`src/rtl/ws2812_pkg.sv`:
```
`default_nettype none
// ============================================================================
// Module      : ws2812_pkg
// Description : Shared definitions for the WS2812 receive decoder: FSM state
//               encoding and default timing constants for a 200 MHz clock.
// Revision    : 1.0  initial release
// ============================================================================
package ws2812_pkg;

    // Receive FSM states
    typedef enum logic [1:0] {
        S_SYNC = 2'd0,   // waiting for a reset-length low gap
        S_LOW  = 2'd1,   // line low between bits / frames
        S_HIGH = 2'd2    // measuring a high pulse
    } ws2812_state_t;

    // Default timing in clk cycles at 200 MHz
    localparam int DEF_MIN_HIGH   = 20;     // 0.1 us
    localparam int DEF_BIT_THRESH = 120;    // 0.6 us
    localparam int DEF_MAX_HIGH   = 400;    // 2.0 us
    localparam int DEF_RESET_CYC  = 10000;  // 50 us
    localparam int DEF_CNT_W      = 14;

endpackage : ws2812_pkg
`default_nettype wire

```
`src/rtl/ws2812_rx_sync.sv`:
```
`default_nettype none
// ============================================================================
// Module      : ws2812_rx_sync
// Description : Two-flop synchroniser for the asynchronous WS2812 line plus a
//               third flop for single-cycle rise/fall detection.
// Ports       : clk    - system clock
//               Rst_n  - synchronous active-low reset
//               din    - asynchronous line input
//               level  - synchronised line level (s2)
//               rise   - one-cycle pulse on 0->1 of level
//               fall   - one-cycle pulse on 1->0 of level
// Revision    : 1.0  initial release
// ============================================================================
module ws2812_rx_sync (
    input  logic clk,
    input  logic Rst_n,
    input  logic din,
    output logic level,
    output logic rise,
    output logic fall
);

    logic s1_q, s2_q, s3_q;
    logic s1_d, s2_d, s3_d;

    always_comb begin
        s1_d = din;
        s2_d = s1_q;
        s3_d = s2_q;
    end

    always_ff @(posedge clk) begin
        if (!Rst_n) begin
            s1_q <= 1'b0;
            s2_q <= 1'b0;
            s3_q <= 1'b0;
        end else begin
            s1_q <= s1_d;
            s2_q <= s2_d;
            s3_q <= s3_d;
        end
    end

    assign level = s2_q;
    assign rise  = s2_q & ~s3_q;
    assign fall  = ~s2_q & s3_q;

endmodule : ws2812_rx_sync
`default_nettype wire

```
`src/rtl/ws2812_rx_decoder.sv`:
```
`default_nettype none
// ============================================================================
// Module      : ws2812_rx_decoder
// Description : Decodes a WS2812 NRZ one-wire stream into bytes (MSB first).
//               Reports decoded bytes, end-of-frame (long low gap) and timing
//               errors as single-cycle registered pulses.
// Ports       : clk, Rst_n (sync active-low), din (async line input)
//               data_out[7:0], data_valid, frame_end, bit_err
//               frame_bytes[5:0], err_cnt[7:0] (statistics)
// Config      : WS2812_RX_STATS_EN - when defined, builds the per-frame byte
//               counter and saturating error counter; otherwise both outputs
//               are tied to zero.
// Revision    : 1.0  initial release
// ============================================================================
module ws2812_rx_decoder
    import ws2812_pkg::*;
#(
    parameter int MIN_HIGH   = DEF_MIN_HIGH,
    parameter int BIT_THRESH = DEF_BIT_THRESH,
    parameter int MAX_HIGH   = DEF_MAX_HIGH,
    parameter int RESET_CYC  = DEF_RESET_CYC,
    parameter int CNT_W      = DEF_CNT_W
) (
    input  logic       clk,
    input  logic       Rst_n,
    input  logic       din,
    output logic [7:0] data_out,
    output logic       data_valid,
    output logic       frame_end,
    output logic       bit_err,
    output logic [5:0] frame_bytes,
    output logic [7:0] err_cnt
);

    // The timer restarts from 0 on the cycle after an edge, so when it reads
    // N-1 the line has held its level for N complete cycles. Thresholds are
    // therefore compared against PARAM-1.
    localparam logic [CNT_W-1:0] c_min_last    = CNT_W'(MIN_HIGH - 1);
    localparam logic [CNT_W-1:0] c_thresh_last = CNT_W'(BIT_THRESH - 1);
    localparam logic [CNT_W-1:0] c_max_last    = CNT_W'(MAX_HIGH - 1);
    localparam logic [CNT_W-1:0] c_reset_last  = CNT_W'(RESET_CYC - 1);
    localparam logic [CNT_W-1:0] c_reset_cyc   = CNT_W'(RESET_CYC);

    logic w_level, w_rise, w_fall;

    ws2812_rx_sync u_sync (
        .clk   (clk),
        .Rst_n (Rst_n),
        .din   (din),
        .level (w_level),
        .rise  (w_rise),
        .fall  (w_fall)
    );

    ws2812_state_t    state_q, state_d;
    logic [CNT_W-1:0] timer_q, timer_d;
    logic [2:0]       bit_cnt_q, bit_cnt_d;
    logic [7:0]       shift_q, shift_d;
    logic [7:0]       data_out_q, data_out_d;
    logic             data_valid_q, data_valid_d;
    logic             frame_end_q, frame_end_d;
    logic             bit_err_q, bit_err_d;
    logic             w_bit;

    // Decoded value of the pulse ending this cycle (valid on fall in S_HIGH)
    assign w_bit = (timer_q >= c_thresh_last);

    always_comb begin
        state_d      = state_q;
        bit_cnt_d    = bit_cnt_q;
        shift_d      = shift_q;
        data_out_d   = data_out_q;
        data_valid_d = 1'b0;
        frame_end_d  = 1'b0;
        bit_err_d    = 1'b0;

        if (w_rise || w_fall) begin
            timer_d = '0;
        end else if (timer_q == c_reset_cyc) begin
            timer_d = timer_q;
        end else begin
            timer_d = timer_q + 1'b1;
        end

        case (state_q)
            S_SYNC: begin
                // Entry into S_LOW here is silent: no frame_end on resync
                if (!w_level && !w_fall && (timer_q >= c_reset_last)) begin
                    state_d = S_LOW;
                end
            end

            S_LOW: begin
                if (w_rise) begin
                    state_d = S_HIGH;
                end else if (timer_q == c_reset_last) begin
                    // Timer passes this value exactly once per gap, which
                    // makes frame_end a natural one-shot.
                    frame_end_d = 1'b1;
                    bit_err_d   = (bit_cnt_q != 3'd0);
                    bit_cnt_d   = 3'd0;
                end
            end

            S_HIGH: begin
                if (w_fall) begin
                    if (timer_q < c_min_last) begin
                        bit_err_d = 1'b1;
                        bit_cnt_d = 3'd0;
                        state_d   = S_SYNC;
                    end else begin
                        shift_d = {shift_q[6:0], w_bit};
                        state_d = S_LOW;
                        if (bit_cnt_q == 3'd7) begin
                            data_out_d   = {shift_q[6:0], w_bit};
                            data_valid_d = 1'b1;
                            bit_cnt_d    = 3'd0;
                        end else begin
                            bit_cnt_d = bit_cnt_q + 3'd1;
                        end
                    end
                end else if (timer_q == c_max_last) begin
                    // Stuck high: leaving S_HIGH guarantees a single error
                    bit_err_d = 1'b1;
                    bit_cnt_d = 3'd0;
                    state_d   = S_SYNC;
                end
            end

            default: begin
                state_d   = S_SYNC;
                bit_cnt_d = 3'd0;
            end
        endcase
    end

    always_ff @(posedge clk) begin
        if (!Rst_n) begin
            state_q      <= S_SYNC;
            timer_q      <= '0;
            bit_cnt_q    <= 3'd0;
            shift_q      <= 8'd0;
            data_out_q   <= 8'd0;
            data_valid_q <= 1'b0;
            frame_end_q  <= 1'b0;
            bit_err_q    <= 1'b0;
        end else begin
            state_q      <= state_d;
            timer_q      <= timer_d;
            bit_cnt_q    <= bit_cnt_d;
            shift_q      <= shift_d;
            data_out_q   <= data_out_d;
            data_valid_q <= data_valid_d;
            frame_end_q  <= frame_end_d;
            bit_err_q    <= bit_err_d;
        end
    end

    assign data_out   = data_out_q;
    assign data_valid = data_valid_q;
    assign frame_end  = frame_end_q;
    assign bit_err    = bit_err_q;

`ifdef WS2812_RX_STATS_EN
    logic [5:0] byte_cnt_q, byte_cnt_d;
    logic [5:0] frame_bytes_q, frame_bytes_d;
    logic [7:0] err_cnt_q, err_cnt_d;

    always_comb begin
        byte_cnt_d    = byte_cnt_q;
        frame_bytes_d = frame_bytes_q;
        err_cnt_d     = err_cnt_q;

        if (frame_end_d) begin
            frame_bytes_d = byte_cnt_q;
            byte_cnt_d    = 6'd0;
        end else if (state_d == S_SYNC && state_q != S_SYNC) begin
            // A resync abandons the frame; its bytes are not reported
            byte_cnt_d = 6'd0;
        end else if (data_valid_d && byte_cnt_q != 6'd63) begin
            byte_cnt_d = byte_cnt_q + 6'd1;
        end

        if (bit_err_d && err_cnt_q != 8'd255) begin
            err_cnt_d = err_cnt_q + 8'd1;
        end
    end

    always_ff @(posedge clk) begin
        if (!Rst_n) begin
            byte_cnt_q    <= 6'd0;
            frame_bytes_q <= 6'd0;
            err_cnt_q     <= 8'd0;
        end else begin
            byte_cnt_q    <= byte_cnt_d;
            frame_bytes_q <= frame_bytes_d;
            err_cnt_q     <= err_cnt_d;
        end
    end

    assign frame_bytes = frame_bytes_q;
    assign err_cnt     = err_cnt_q;
`else
    assign frame_bytes = 6'd0;
    assign err_cnt     = 8'd0;
`endif

endmodule : ws2812_rx_decoder
`default_nettype wire

```
`config.mk`:
```
export PLATFORM = ihp-sg13g2
export DESIGN_NAME = ws2812_rx_decoder
export DESIGN_NICKNAME = d
export VERILOG_FILES = /design/src/rtl/ws2812_pkg.sv /design/src/rtl/ws2812_rx_sync.sv /design/src/rtl/ws2812_rx_decoder.sv
export SDC_FILE = /design/constraint.sdc
export NUM_CORES = 1
export LEC_CHECK = 0
export BUFFER_PORTS_ARGS = -buffer_cell sg13g2_buf_2
export CORE_UTILIZATION = 52
export DETAILED_ROUTE_END_ITERATION = 6
export GPL_TIMING_DRIVEN = 0
export PLACE_DENSITY = 0.83
export SYNTH_ARGS = -nofsm -noshare
export SYNTH_HDL_FRONTEND = slang
export SYNTH_SLANG_ARGS = --single-unit
```
`constraint.sdc`:
```
create_clock -name clk -period 1.2 [get_ports clk]
set_input_delay 0.12 -clock clk [delete_from_list [all_inputs] [get_ports clk]]
set_output_delay 0.12 -clock clk [all_outputs]
set_load 0.02 [all_outputs]
```
Word level (Yosys, flattened, before mapping)
Cells that the tools add are included.

Register bits after elaboration: 40. Output and inout bits: 25. Bits of input ports: 3. Logic and storage cells: 72.

Equal/unequal tests: 11. $lt $le $gt $ge: 3. Bitwise operators: 10. Muxes and demuxes: 21. Reductions and logical operators: 14. Add/subtract/negate cells: 2.

Operator list (count): $eq 14x14->1 const B (2); $mux 3 (6); $add 14x1->14 const B (1); $eq 14x9->1 const B (1); $ge 14x14->1 const B (1); $ge 14x7->1 const B (1); $lt 14x5->1 const B (1); $pmux 3 s3 (1); $mux 1 (8); $mux 2 (4); $ne 2x2->1 const B (4); $not 1->1 (8); $reduce_and 4->1 (2); $pmux 2 s3 (1); $reduce_and 3->1 (2); $reduce_or 4->1 (1); $add 3x1->3 const B (1); $eq 3x3->1 const B (1); $ne 3x3->1 const B (1); $reduce_bool 3->1 (1); $reduce_or 3->1 (1); $and 1x1->1 (2); $eq 2x1->1 const B (1); $eq 2x2->1 const B (1); 6 further kinds (8).

Logic depth before layout (Yosys ltp)
Gate-level depths: netlist of the first run.

Depth after elaboration: 7. Gate-level depth with buffers: 7. Mapped depth without buffers: 5.

Modules after synthesis
Synthesis of the first run repeated with hierarchy kept, for this count alone.

Cell total of the unflattened synthesis: 230. Area, all modules: 3819.3 µm².

By module, submodules not included: ws2812_rx_decoder (times used 1, area each 3612.5 µm², cells each 221, sequential area each 1812.6 µm²); ws2812_rx_sync (times used 1, area each 206.8 µm², cells each 9, sequential area each 147.0 µm²).

Worst setup path after synthesis of the first run
No wires, ideal clock.

Path kind: flip-flop to flip-flop. From: reg timer_q[8]. To: reg bit_err_q, in the netlist bit_err. Path buffers: 1. Stages on the path, launching flop included: 7. Period minus slack after synthesis: 1.110 ns. Slack: 0.090 ns. Required time: 1.072 ns. Library setup time: 0.128 ns. Arrival time: 0.983 ns. Path through: dfrbpq_1 nor4_2 a21oi_2 nor3_2 buf_8 nand3_1 o21ai_1.

Cells in the longest elaborated chain, start to end: 4. Elaborated cells on any way between the ends: 9. Those cells by class: 1 x order compare; 2 x eq/ne; 6 x mux.

RTL lines: start: declaration (RTL line ws2812_rx_decoder.sv:56) `logic [CNT_W-1:0] timer_q, timer_d;`; start signal: assignment (RTL line ws2812_rx_decoder.sv:149) `timer_q <= timer_d;`; $lt 14x5->1, or another cell as far along (RTL line ws2812_rx_decoder.sv:107) `if (timer_q < c_min_last) begin`; $mux 1, on equally long branches (RTL line ws2812_rx_decoder.sv:107, ws2812_rx_decoder.sv:96, ws2812_rx_decoder.sv:122); $mux 1, on equally long branches (RTL line ws2812_rx_decoder.sv:106, ws2812_rx_decoder.sv:94); $pmux 1 s2 * (RTL line ws2812_rx_decoder.sv:85) `case (state_q)`; end signal: assignment (RTL line ws2812_rx_decoder.sv:155) `bit_err_q <= bit_err_d;`; end: declaration (RTL line ws2812_rx_decoder.sv:62) `logic bit_err_q, bit_err_d;`.

Every way passes the cells marked *; elsewhere a longest branch is shown, timed or not. A chain may end at the register's enable or synchronous reset.

Worst setup path in the final report of the first run
From: reg timer_q[9]. To: reg bit_cnt_q[0].

Cells in the longest elaborated chain, start to end: 4. Elaborated cells on any way between the ends: 9. Those cells by class: 1 x order compare; 4 x eq/ne; 3 x mux; 1 x reduce/logical.

RTL lines: $lt 14x5->1 (RTL line ws2812_rx_decoder.sv:107); $mux 3 (RTL line ws2812_rx_decoder.sv:107); $mux 3 (RTL line ws2812_rx_decoder.sv:106) `if (w_fall) begin`; $pmux 3 s3 (RTL line ws2812_rx_decoder.sv:85); end signal: assignment (RTL line ws2812_rx_decoder.sv:150) `bit_cnt_q <= bit_cnt_d;`; end: declaration (RTL line ws2812_rx_decoder.sv:57) `logic [2:0] bit_cnt_q, bit_cnt_d;`.

Several ways; a longest one is shown, not always the timed one.

==> qor.yml, run 1 <==
finalHoldViolCount: 0
synth-simple-area-share: 0.250
wl_metal2_um: 3770
tapCellCount: 0
drc_errors: 0
postSynthCellCount: 233
die_w_um: 121
synthMuxAreaShare: 0
clock-sinks: 40
fmax_ghz: 0.838
start_util: 0.538
fin_crit_sh: 0.994
route.vias.total: 1878
portBuffers: 13
fill_cells: 354
total_power_mw: 2.48
drtIter0Drc: 138
grt-ovfl-total: 0
synth_top_area_frac: 0.512
io_pins: 28
required_ns: 1.30
maxCapViolations: 0
setup_tns_ns: 0
wl_metal4_um: 223
first_pass_iters: 4
synth_area_per_cell_um2: 16.4
fin_ws_ns: 0.00724
final_util: 0.682
synthTopCellsByArea: "dfrbpq_1 51%, nand3_1 5.9%, a21oi_1 4.7%"
wl_per_cell_um: 20.8
groute.usage.overall: 0.0663
start_kind: "flip-flop"
clk_latency_ns: 0.23
synth.cell_area_um2: 3820
cts_buffers: 9
via_per_inst: 5.59
setup_viol: 0
pre_cts_slack_ns: -0.294
core_area_um2: 7110
h-tree-depth: 3
relSlewSlack: 0.903
antenna_found_initial: 0
cp-end-kind: "flip-flop"
clkTransAtPathRegs_ns: 0.04
holdBufCountCts: 0
slew_violations: 0
synth-seq-cells: 40
synth_comb_area_leader: "simple AND/OR/NAND/NOR gates"
ir_drop_mv: 10.9
leakagePower_nw: 165
crit_arrival_ns: 1.30
wl_metal3_um: 2980
drt_wl_total_um: 6980
rows: 22
fanout_violations: 0
crit_fanout: 4
syn_to_final_growth_pct: 26.8
worst_pin_slew_ns: 0.243
synth_xor_area_frac: 0.0493
period_needed_ns: 1.19
dp_hpwl_um: 4820
hold_class: "primary input to flip-flop"
final_common_cell: "tiehi"
fin_worst_skew_ns: 0.00343
cts_root_buf: "buf_4"
final_cell_mix: "40 x tiehi, 38 x buf_1, 31 x dfrbpq_1"
status: "finished clean"
synth-compound-area-share: 0.112
yosys.area.top_type: "dfrbpq_1"
p_per_area_nw_per_um2: 511
grt_max_degree: 9
drive_above_1_share: 0.193
criticalPathCategory: "flip-flop to flip-flop"
die_h_um: 121
grt_pass1_wl_um: 10700
cts.path.max_buffers: 2
gp_congestion: 0.501
whs_ns: 0.0441
ys_types: 32
diodes: 0
nets: 341
die_area_um2: 14600
ys.warnings.count: 1
first_global_vias: 1842
ys_seq_area_frac: 0.512
cts_tree: "done"
ant_nets: 0
[path summary, 6_finish.rpt]
| check | from | endpoint | slack [ns] | cells after the start |
|---|---|---|---|---|
| worst max-delay path | timer_q[9] | bit_cnt_q[0] | 0.007 | 6 |
| worst min-delay path | din | u_sync.s1_q | 0.04 | 2 |
| worst max register to register | timer_q[9] | bit_cnt_q[0] | 0.007 | 6 |
| worst min register to register | u_sync.s1_q | u_sync.level | 0.26 | 1 |
[area by class of cell]
| cell class | count | area [um^2] | area share |
|---|---|---|---|
| flip-flops and latches | 40 | 1980 | 0.408 |
| tie cells | 54 | 392 | 0.0808 |
| plain buffers | 23 | 236 | 0.0487 |
| inverters | 8 | 43.5 | 0.00898 |
| clock buffers | 9 | 131 | 0.0269 |
| multi-input cells | 159 | 1660 | 0.342 |
| repair buffers | 43 | 412 | 0.0850 |
[through the flow]
stage,cells,area (um^2)
6_report,336,4850
4_1_cts,324,4630
3_3_place_gp,298,4320
5_1_grt,336,4850
2_1_floorplan,285,4200
3_5_place_dp,308,4390
[Yosys cell counts]
cell,count
or4_1,1
nor3_1,9
a22oi_1,2
nor2_2,1
nor2_1,21
nand2_1,8
o21ai_1,19
a21oi_1,20
a21oi_2,1
or2_1,2
nor2b_1,5
nor4_1,3
xnor2_1,6
and2_1,4
nand3b_1,2
tiehi,1
dfrbpq_1,40
nor3_2,1
a221oi_1,1
nand4_1,8
a21o_1,2
nand2b_1,4
xor2_1,7
buf_2,4
nand3_1,25
buf_1,17
and4_1,4
buf_8,3
tielo,1
inv_1,8
or3_2,1
nor4_2,2
[routing by layer]
metal / vias up / track usage / part of all wire
Metal2: 832 / 0.169 / 0.54
Metal3: 58 / 0.103 / 0.43
Metal1: 988 / - / -
Metal4: 0 / 0 / 0.032
Metal5: - / 0 / 0
[state kept, by name, summed over array words and instances (netlist names), 2 cells and up]
register,flops
timer_q,14
data_out,8
shift_q,7
bit_cnt_q,3
state_q,2
[cells by family after synthesis]
group           after synthesis
xor+xnor                     13
simple gates                101
other cells                   2
compound gates               45
buf+inv                      32
flops                        40
[what timing repair did]
item | in CTS | in global routing
setup buffers | 7 | 13
setup endpoints to repair | 22 | 27
gates resized for setup | 17 | 15
hold endpoints to repair | 0 | 0
pin swaps | 3 | 8
[where the power goes]
part / internal, mW / total (mW) / switching (mW)
clock network: 0.275 / 0.562 / 0.288
registers: 1.82 / 1.83 / 0.00972
logic: 0.0263 / 0.0872 / 0.0609
total: 2.12 / 2.48 / 0.358
[critical path, stage by stage (launching register included)]
cell and delay (ns):
dfrbpq_2 0.20, buf_1 0.09, or4_1 0.24, nor4_2 0.19, a21oi_2 0.13, o21ai_1 0.14, a21oi_1 0.09
Power figures use the tool's default switching activity.
==> inputs of run 2 (changes only) <==
Settings changed: CORE_UTILIZATION 52 to 45, PLACE_DENSITY 0.83 to 0.74, SLEW_MARGIN from default to 20.
Clock period 1.2 ns to 1 ns, I/O delays scaled along.
==> qor.yml, run 2 (synthesis results as in run 1) <==
worst_path_max_delay_cell: "dfrbpq_2"
dp_hpwl_um: 4860
drive_above_1_share: 0.230
rr_endpoint: "bit_err"
fmax_ghz: 0.874
leakagePower_nw: 228
fin_crit_sh: 1.14
rsz0062_at_grt: "true"
setup_tns_ns: -3.07
crit_buf_inv: 2
total_power_mw: 3.05
fin_worst_skew_ns: 0.00711
path_cells: "nor4_2 > a21oi_2 > nor3_2 > buf_8 > buf_16 > nand3_1 > o21ai_1"
via_per_inst: 5.26
final_common_cell: "buf_1"
nets: 353
pre_cts_slack_ns: -0.521
fanout_violations: 0
grt-ovfl-total: 0
wl_metal3_um: 2930
io_pins: 28
regMostFlops: "timer_q"
largest_reg_flops: 14
cts_tree: "done"
clkTransAtPathRegs_ns: 0.05
die_w_um: 127
internal_power_mw: 2.59
cts_buffers: 9
ant_nets: 0
switchingPower_mw: 0.455
p_per_area_nw_per_um2: 589
seq_power_share: 0.718
diodes: 0
worstReg2RegStart: "timer_q[10]"
relSlewSlack: 0.922
final_cell_mix: "46 x buf_1, 40 x tiehi, 28 x dfrbpq_1"
period_needed_ns: 1.14
criticalPathCategory: "flip-flop to flip-flop"
h-tree-depth: 3
route.vias.total: 1853
holdPathStages: 3
violations: "negative setup slack"
critPathMaxStageDelay_ns: 0.20
drc_errors: 0
drtIter0Drc: 167
maxCapViolations: 0
setup_viol: 32
combPwrFrac: 0.038
gp_congestion: 0.490
power_frac_clock: 0.244
worst_pin_slew_ns: 0.195
hold_class: "primary input to flip-flop"
antenna_found_initial: 0
first_pass_iters: 4
fin_ws_ns: -0.144
finalHoldViolCount: 0
groute.usage.overall: 0.0665
die_h_um: 127
dp.cells: 308
cp_top_family: "simple AND/OR/NAND/NOR gates"
cts.path.max_buffers: 2
grt_max_degree: 9
drt_wl_total_um: 7040
wl_per_cell_um: 20.0
portBuffers: 13
grt_pass1_wl_um: 11800
status: "finished, violations left"
crit_fanout: 8
cp-endpoint: "bit_err"
slew_violations: 0
reg2reg_depth: 7
tapCellCount: 0
wl_metal4_um: 205
start_util: 0.460
start_kind: "flip-flop"
first_global_vias: 1963
cp-end-kind: "flip-flop"
core_area_um2: 8320
syn_to_final_growth_pct: 35.3
rows: 24
ff2ff_setup_slack_ns: -0.14
wl_metal2_um: 3870
cp.depth: 7
ir_drop_mv: 6.14
cts_root_buf: "buf_4"
clock-sinks: 40
power.share.switching: 0.149
die_area_um2: 16200
clk_latency_ns: 0.23
crit_arrival_ns: 1.25
required_ns: 1.10
crit_start: "timer_q[10]"
stdcell_count: 352
-- run 2: cell types whose count changed in the layout (fill, tap and decap cells not counted), moves of 2 or more --
cell,previous run,this run
buf_1,38,46
buf_8,7,11
buf_16,0,3
dfrbpq_1,31,28
dfrbpq_2,9,12
a21oi_1,17,15
a21oi_2,4,6
buf_2,18,20
buf_4,12,10
nand2_1,8,6
nand2_2,0,2
-- run 2: worst min-delay path by stage --
| stage | from | end | slack [ns] |
|---|---|---|---|
| after floorplan | din | u_sync.s1_q | 0.19 |
| after global placement | u_sync.s1_q | u_sync.level | 0.25 |
| after detailed placement | u_sync.s1_q | u_sync.level | 0.25 |
| after CTS | din | u_sync.s1_q | 0.01 |
| after global routing | Rst_n | frame_end | 0.07 |
| final | Rst_n | shift_q[1] | 0.10 |
-- run 2: tightest hold or removal path: cells and delay by family --
| family | cells | cell delay (ns) |
|---|---|---|
| buffers and inverters | 2 | 0.16 |
| AOI/OAI and AO/OA | 1 | 0.04 |
-- run 2: final cells by class --
| cell class | count | area [um^2] |
|---|---|---|
| multi-input cells | 159 | 1690 |
| clock buffers | 13 | 160 |
| repair buffers | 55 | 660 |
| plain buffers | 23 | 252 |
| fillers | 425 | 3140 |
| inverters | 8 | 43.5 |
| tie cells | 54 | 392 |
| flip-flops and latches | 40 | 1980 |
-- run 2: timing repair --
item	in CTS	in global routing
setup buffers	23	8
resized for setup	40	8
hold buffers	0	1
endpoints found under the setup margin	33	35
endpoints found under the hold margin	0	1
pin swaps	38	26
-- run 2: power by group through the flow --
stage	logic (mW)	clock network, mW	registers (mW)
after detailed placement	0.0959	0	2.21
after global placement	0.0919	0	2.21
final	0.116	0.743	2.19
after global routing	0.131	0.847	2.19
after floorplan	0.0791	0	2.21
after CTS	0.101	0.768	2.19
-- run 2: through the flow --
step / hold WS (ns) / utilization / cell area [um^2]
floorplan: 0.191 / - / 4270
detailed placement: 0.254 / 0.537 / 4470
CTS: 0.0142 / 0.609 / 5070
finish: 0.101 / 0.622 / 5170
global route: 0.0729 / 0.622 / 5170
global placement: 0.250 / 0.528 / 4390
-- run 2: per-layer routing --
metal,vias to the layer above,part of all wire,GRT usage
Metal3,41,0.42,0.0987
Metal5,-,0.0034,0
Metal1,1017,-,-
Metal4,4,0.029,0
Metal2,791,0.55,0.177
==> inputs of run 3 (changes only) <==
Settings changed: CAP_MARGIN from default to 25, CORE_UTILIZATION 45 to 52, PLACE_DENSITY 0.74 to 0.83, RECOVER_POWER from default to 50.
==> qor.yml, run 3 (synthesis results as in run 1) <==
status: "finished, violations left"
violations: "negative setup slack"
drt_wl_total_um: 7760
stdcell_count: 365
first_pass_iters: 4
slew_violations: 0
dp.cells: 308
fin_area_um2: 5280
diodes: 0
syn_to_final_growth_pct: 38.1
via_per_inst: 5.54
grt_max_degree: 9
cts_buffers: 9
gp_congestion: 0.489
placed_cell_area_um2: 4470
critPathMaxStageDelay_ns: 0.20
drive_above_1_share: 0.222
die_h_um: 121
largest_reg_flops: 14
regMostFlops: "timer_q"
antenna_found_initial: 0
cts.path.max_buffers: 2
fmax_ghz: 0.844
fin_crit_sh: 1.19
path_cells: "nor4_2 > a21oi_2 > buf_1 > nor3_2 > buf_8 > buf_16 > nand3_1 > o21ai_1"
route.vias.total: 2021
final_cell_mix: "60 x buf_1, 40 x tiehi, 29 x dfrbpq_1"
worst_path_max_delay_cell: "dfrbpq_2"
io_pins: 28
finalHoldViolCount: 0
clock-sinks: 40
crit_buf_inv: 3
drc_errors: 0
setup_viol: 32
ir_drop_mv: 7.80
die_w_um: 121
wl_per_cell_um: 21.3
cp-end-kind: "flip-flop"
tapCellCount: 0
cp_top_family: "simple AND/OR/NAND/NOR gates"
required_ns: 1.10
grt-ovfl-total: 0
start_kind: "flip-flop"
fill_cells: 297
groute.usage.overall: 0.0747
drtIter0Drc: 154
whs_ns: 0.116
criticalPathCategory: "flip-flop to flip-flop"
rsz0062_at_grt: "true"
grt_pass1_wl_um: 12100
relSlewSlack: 0.921
clk_latency_ns: 0.23
ant_nets: 0
start_util: 0.538
rows: 22
portBuffers: 13
worst_pin_slew_ns: 0.199
setup_tns_ns: -3.50
fin_ws_ns: -0.186
h-tree-depth: 3
leakagePower_nw: 152
cts_root_buf: "buf_4"
core_area_um2: 7110
crit_fanout: 8
final_common_cell: "buf_1"
p_per_area_nw_per_um2: 587
fanout_violations: 0
nets: 363
clkTransAtPathRegs_ns: 0.05
die_area_um2: 14600
first_global_vias: 2038
hold_class: "primary input to flip-flop"
maxCapViolations: 0
dp_hpwl_um: 4750
period_needed_ns: 1.19
crit_arrival_ns: 1.29
cts_tree: "done"
total_power_mw: 3.10
fin_worst_skew_ns: 0.00496
-- run 3: changes by cell type in the layout (fill, tap and decap cells not counted), moves of 2 or more --
cell    change
buf_1      +14
buf_2       -2
buf_4       +2
nor3_1      -3
nor3_2      +3
-- run 3: final cells by class --
type / count / area [um^2] / share of cell area
multi-input cells: 159 / 1710 / 0.323
inverters: 8 / 43.5 / 0.00824
tie cells: 54 / 392 / 0.0742
clock buffers: 16 / 181 / 0.0344
plain buffers: 23 / 252 / 0.0477
repair buffers: 65 / 728 / 0.138
flip-flops and latches: 40 / 1980 / 0.375
-- run 3: path summary, 6_finish.rpt --
| path | start | end | slack [ns] | cells past startpoint |
|---|---|---|---|---|
| worst max-delay path | timer_q[13] | bit_err | -0.19 | 8 |
| worst min-delay path | Rst_n | shift_q[1] | 0.12 | 3 |
| worst max register to register | timer_q[13] | bit_err | -0.19 | 8 |
| worst min register to register | u_sync.s1_q | u_sync.level | 0.27 | 1 |
-- run 3: layer usage --
metal,wire length [um],up-vias,GRT usage
Metal1,-,1039,-
Metal2,4200,909,0.186
Metal3,3140,73,0.116
Metal4,412,0,0.00458
Metal5,0,-,0
-- run 3: through the flow --
stage | util | worst slack [ns]
3_3_place_gp | 0.618 | -0.285
2_1_floorplan | - | -0.0845
6_report | 0.743 | -0.186
5_1_grt | 0.743 | -0.248
3_5_place_dp | 0.628 | -0.481
4_1_cts | 0.727 | -0.115
-- run 3: timing repair --
item	4_1_cts	5_1_grt
endpoints found under the setup margin	33	37
hold buffers	0	1
setup buffers	37	6
endpoints found under the hold margin	0	1
resized for setup	39	14
cloned	0	0
pin swaps	36	36
-- run 3: worst min-delay path, cell delays in order --
cell and delay [ns]:
buf_1 0.11, inv_1 0.07, a21oi_1 0.04
-- run 3: report_power, final --
group | switching (mW) | internal (mW)
Combinational | 0.0830 | 0.0428
Sequential | 0.00927 | 2.18
Clock | 0.376 | 0.408
Total | 0.469 | 2.63
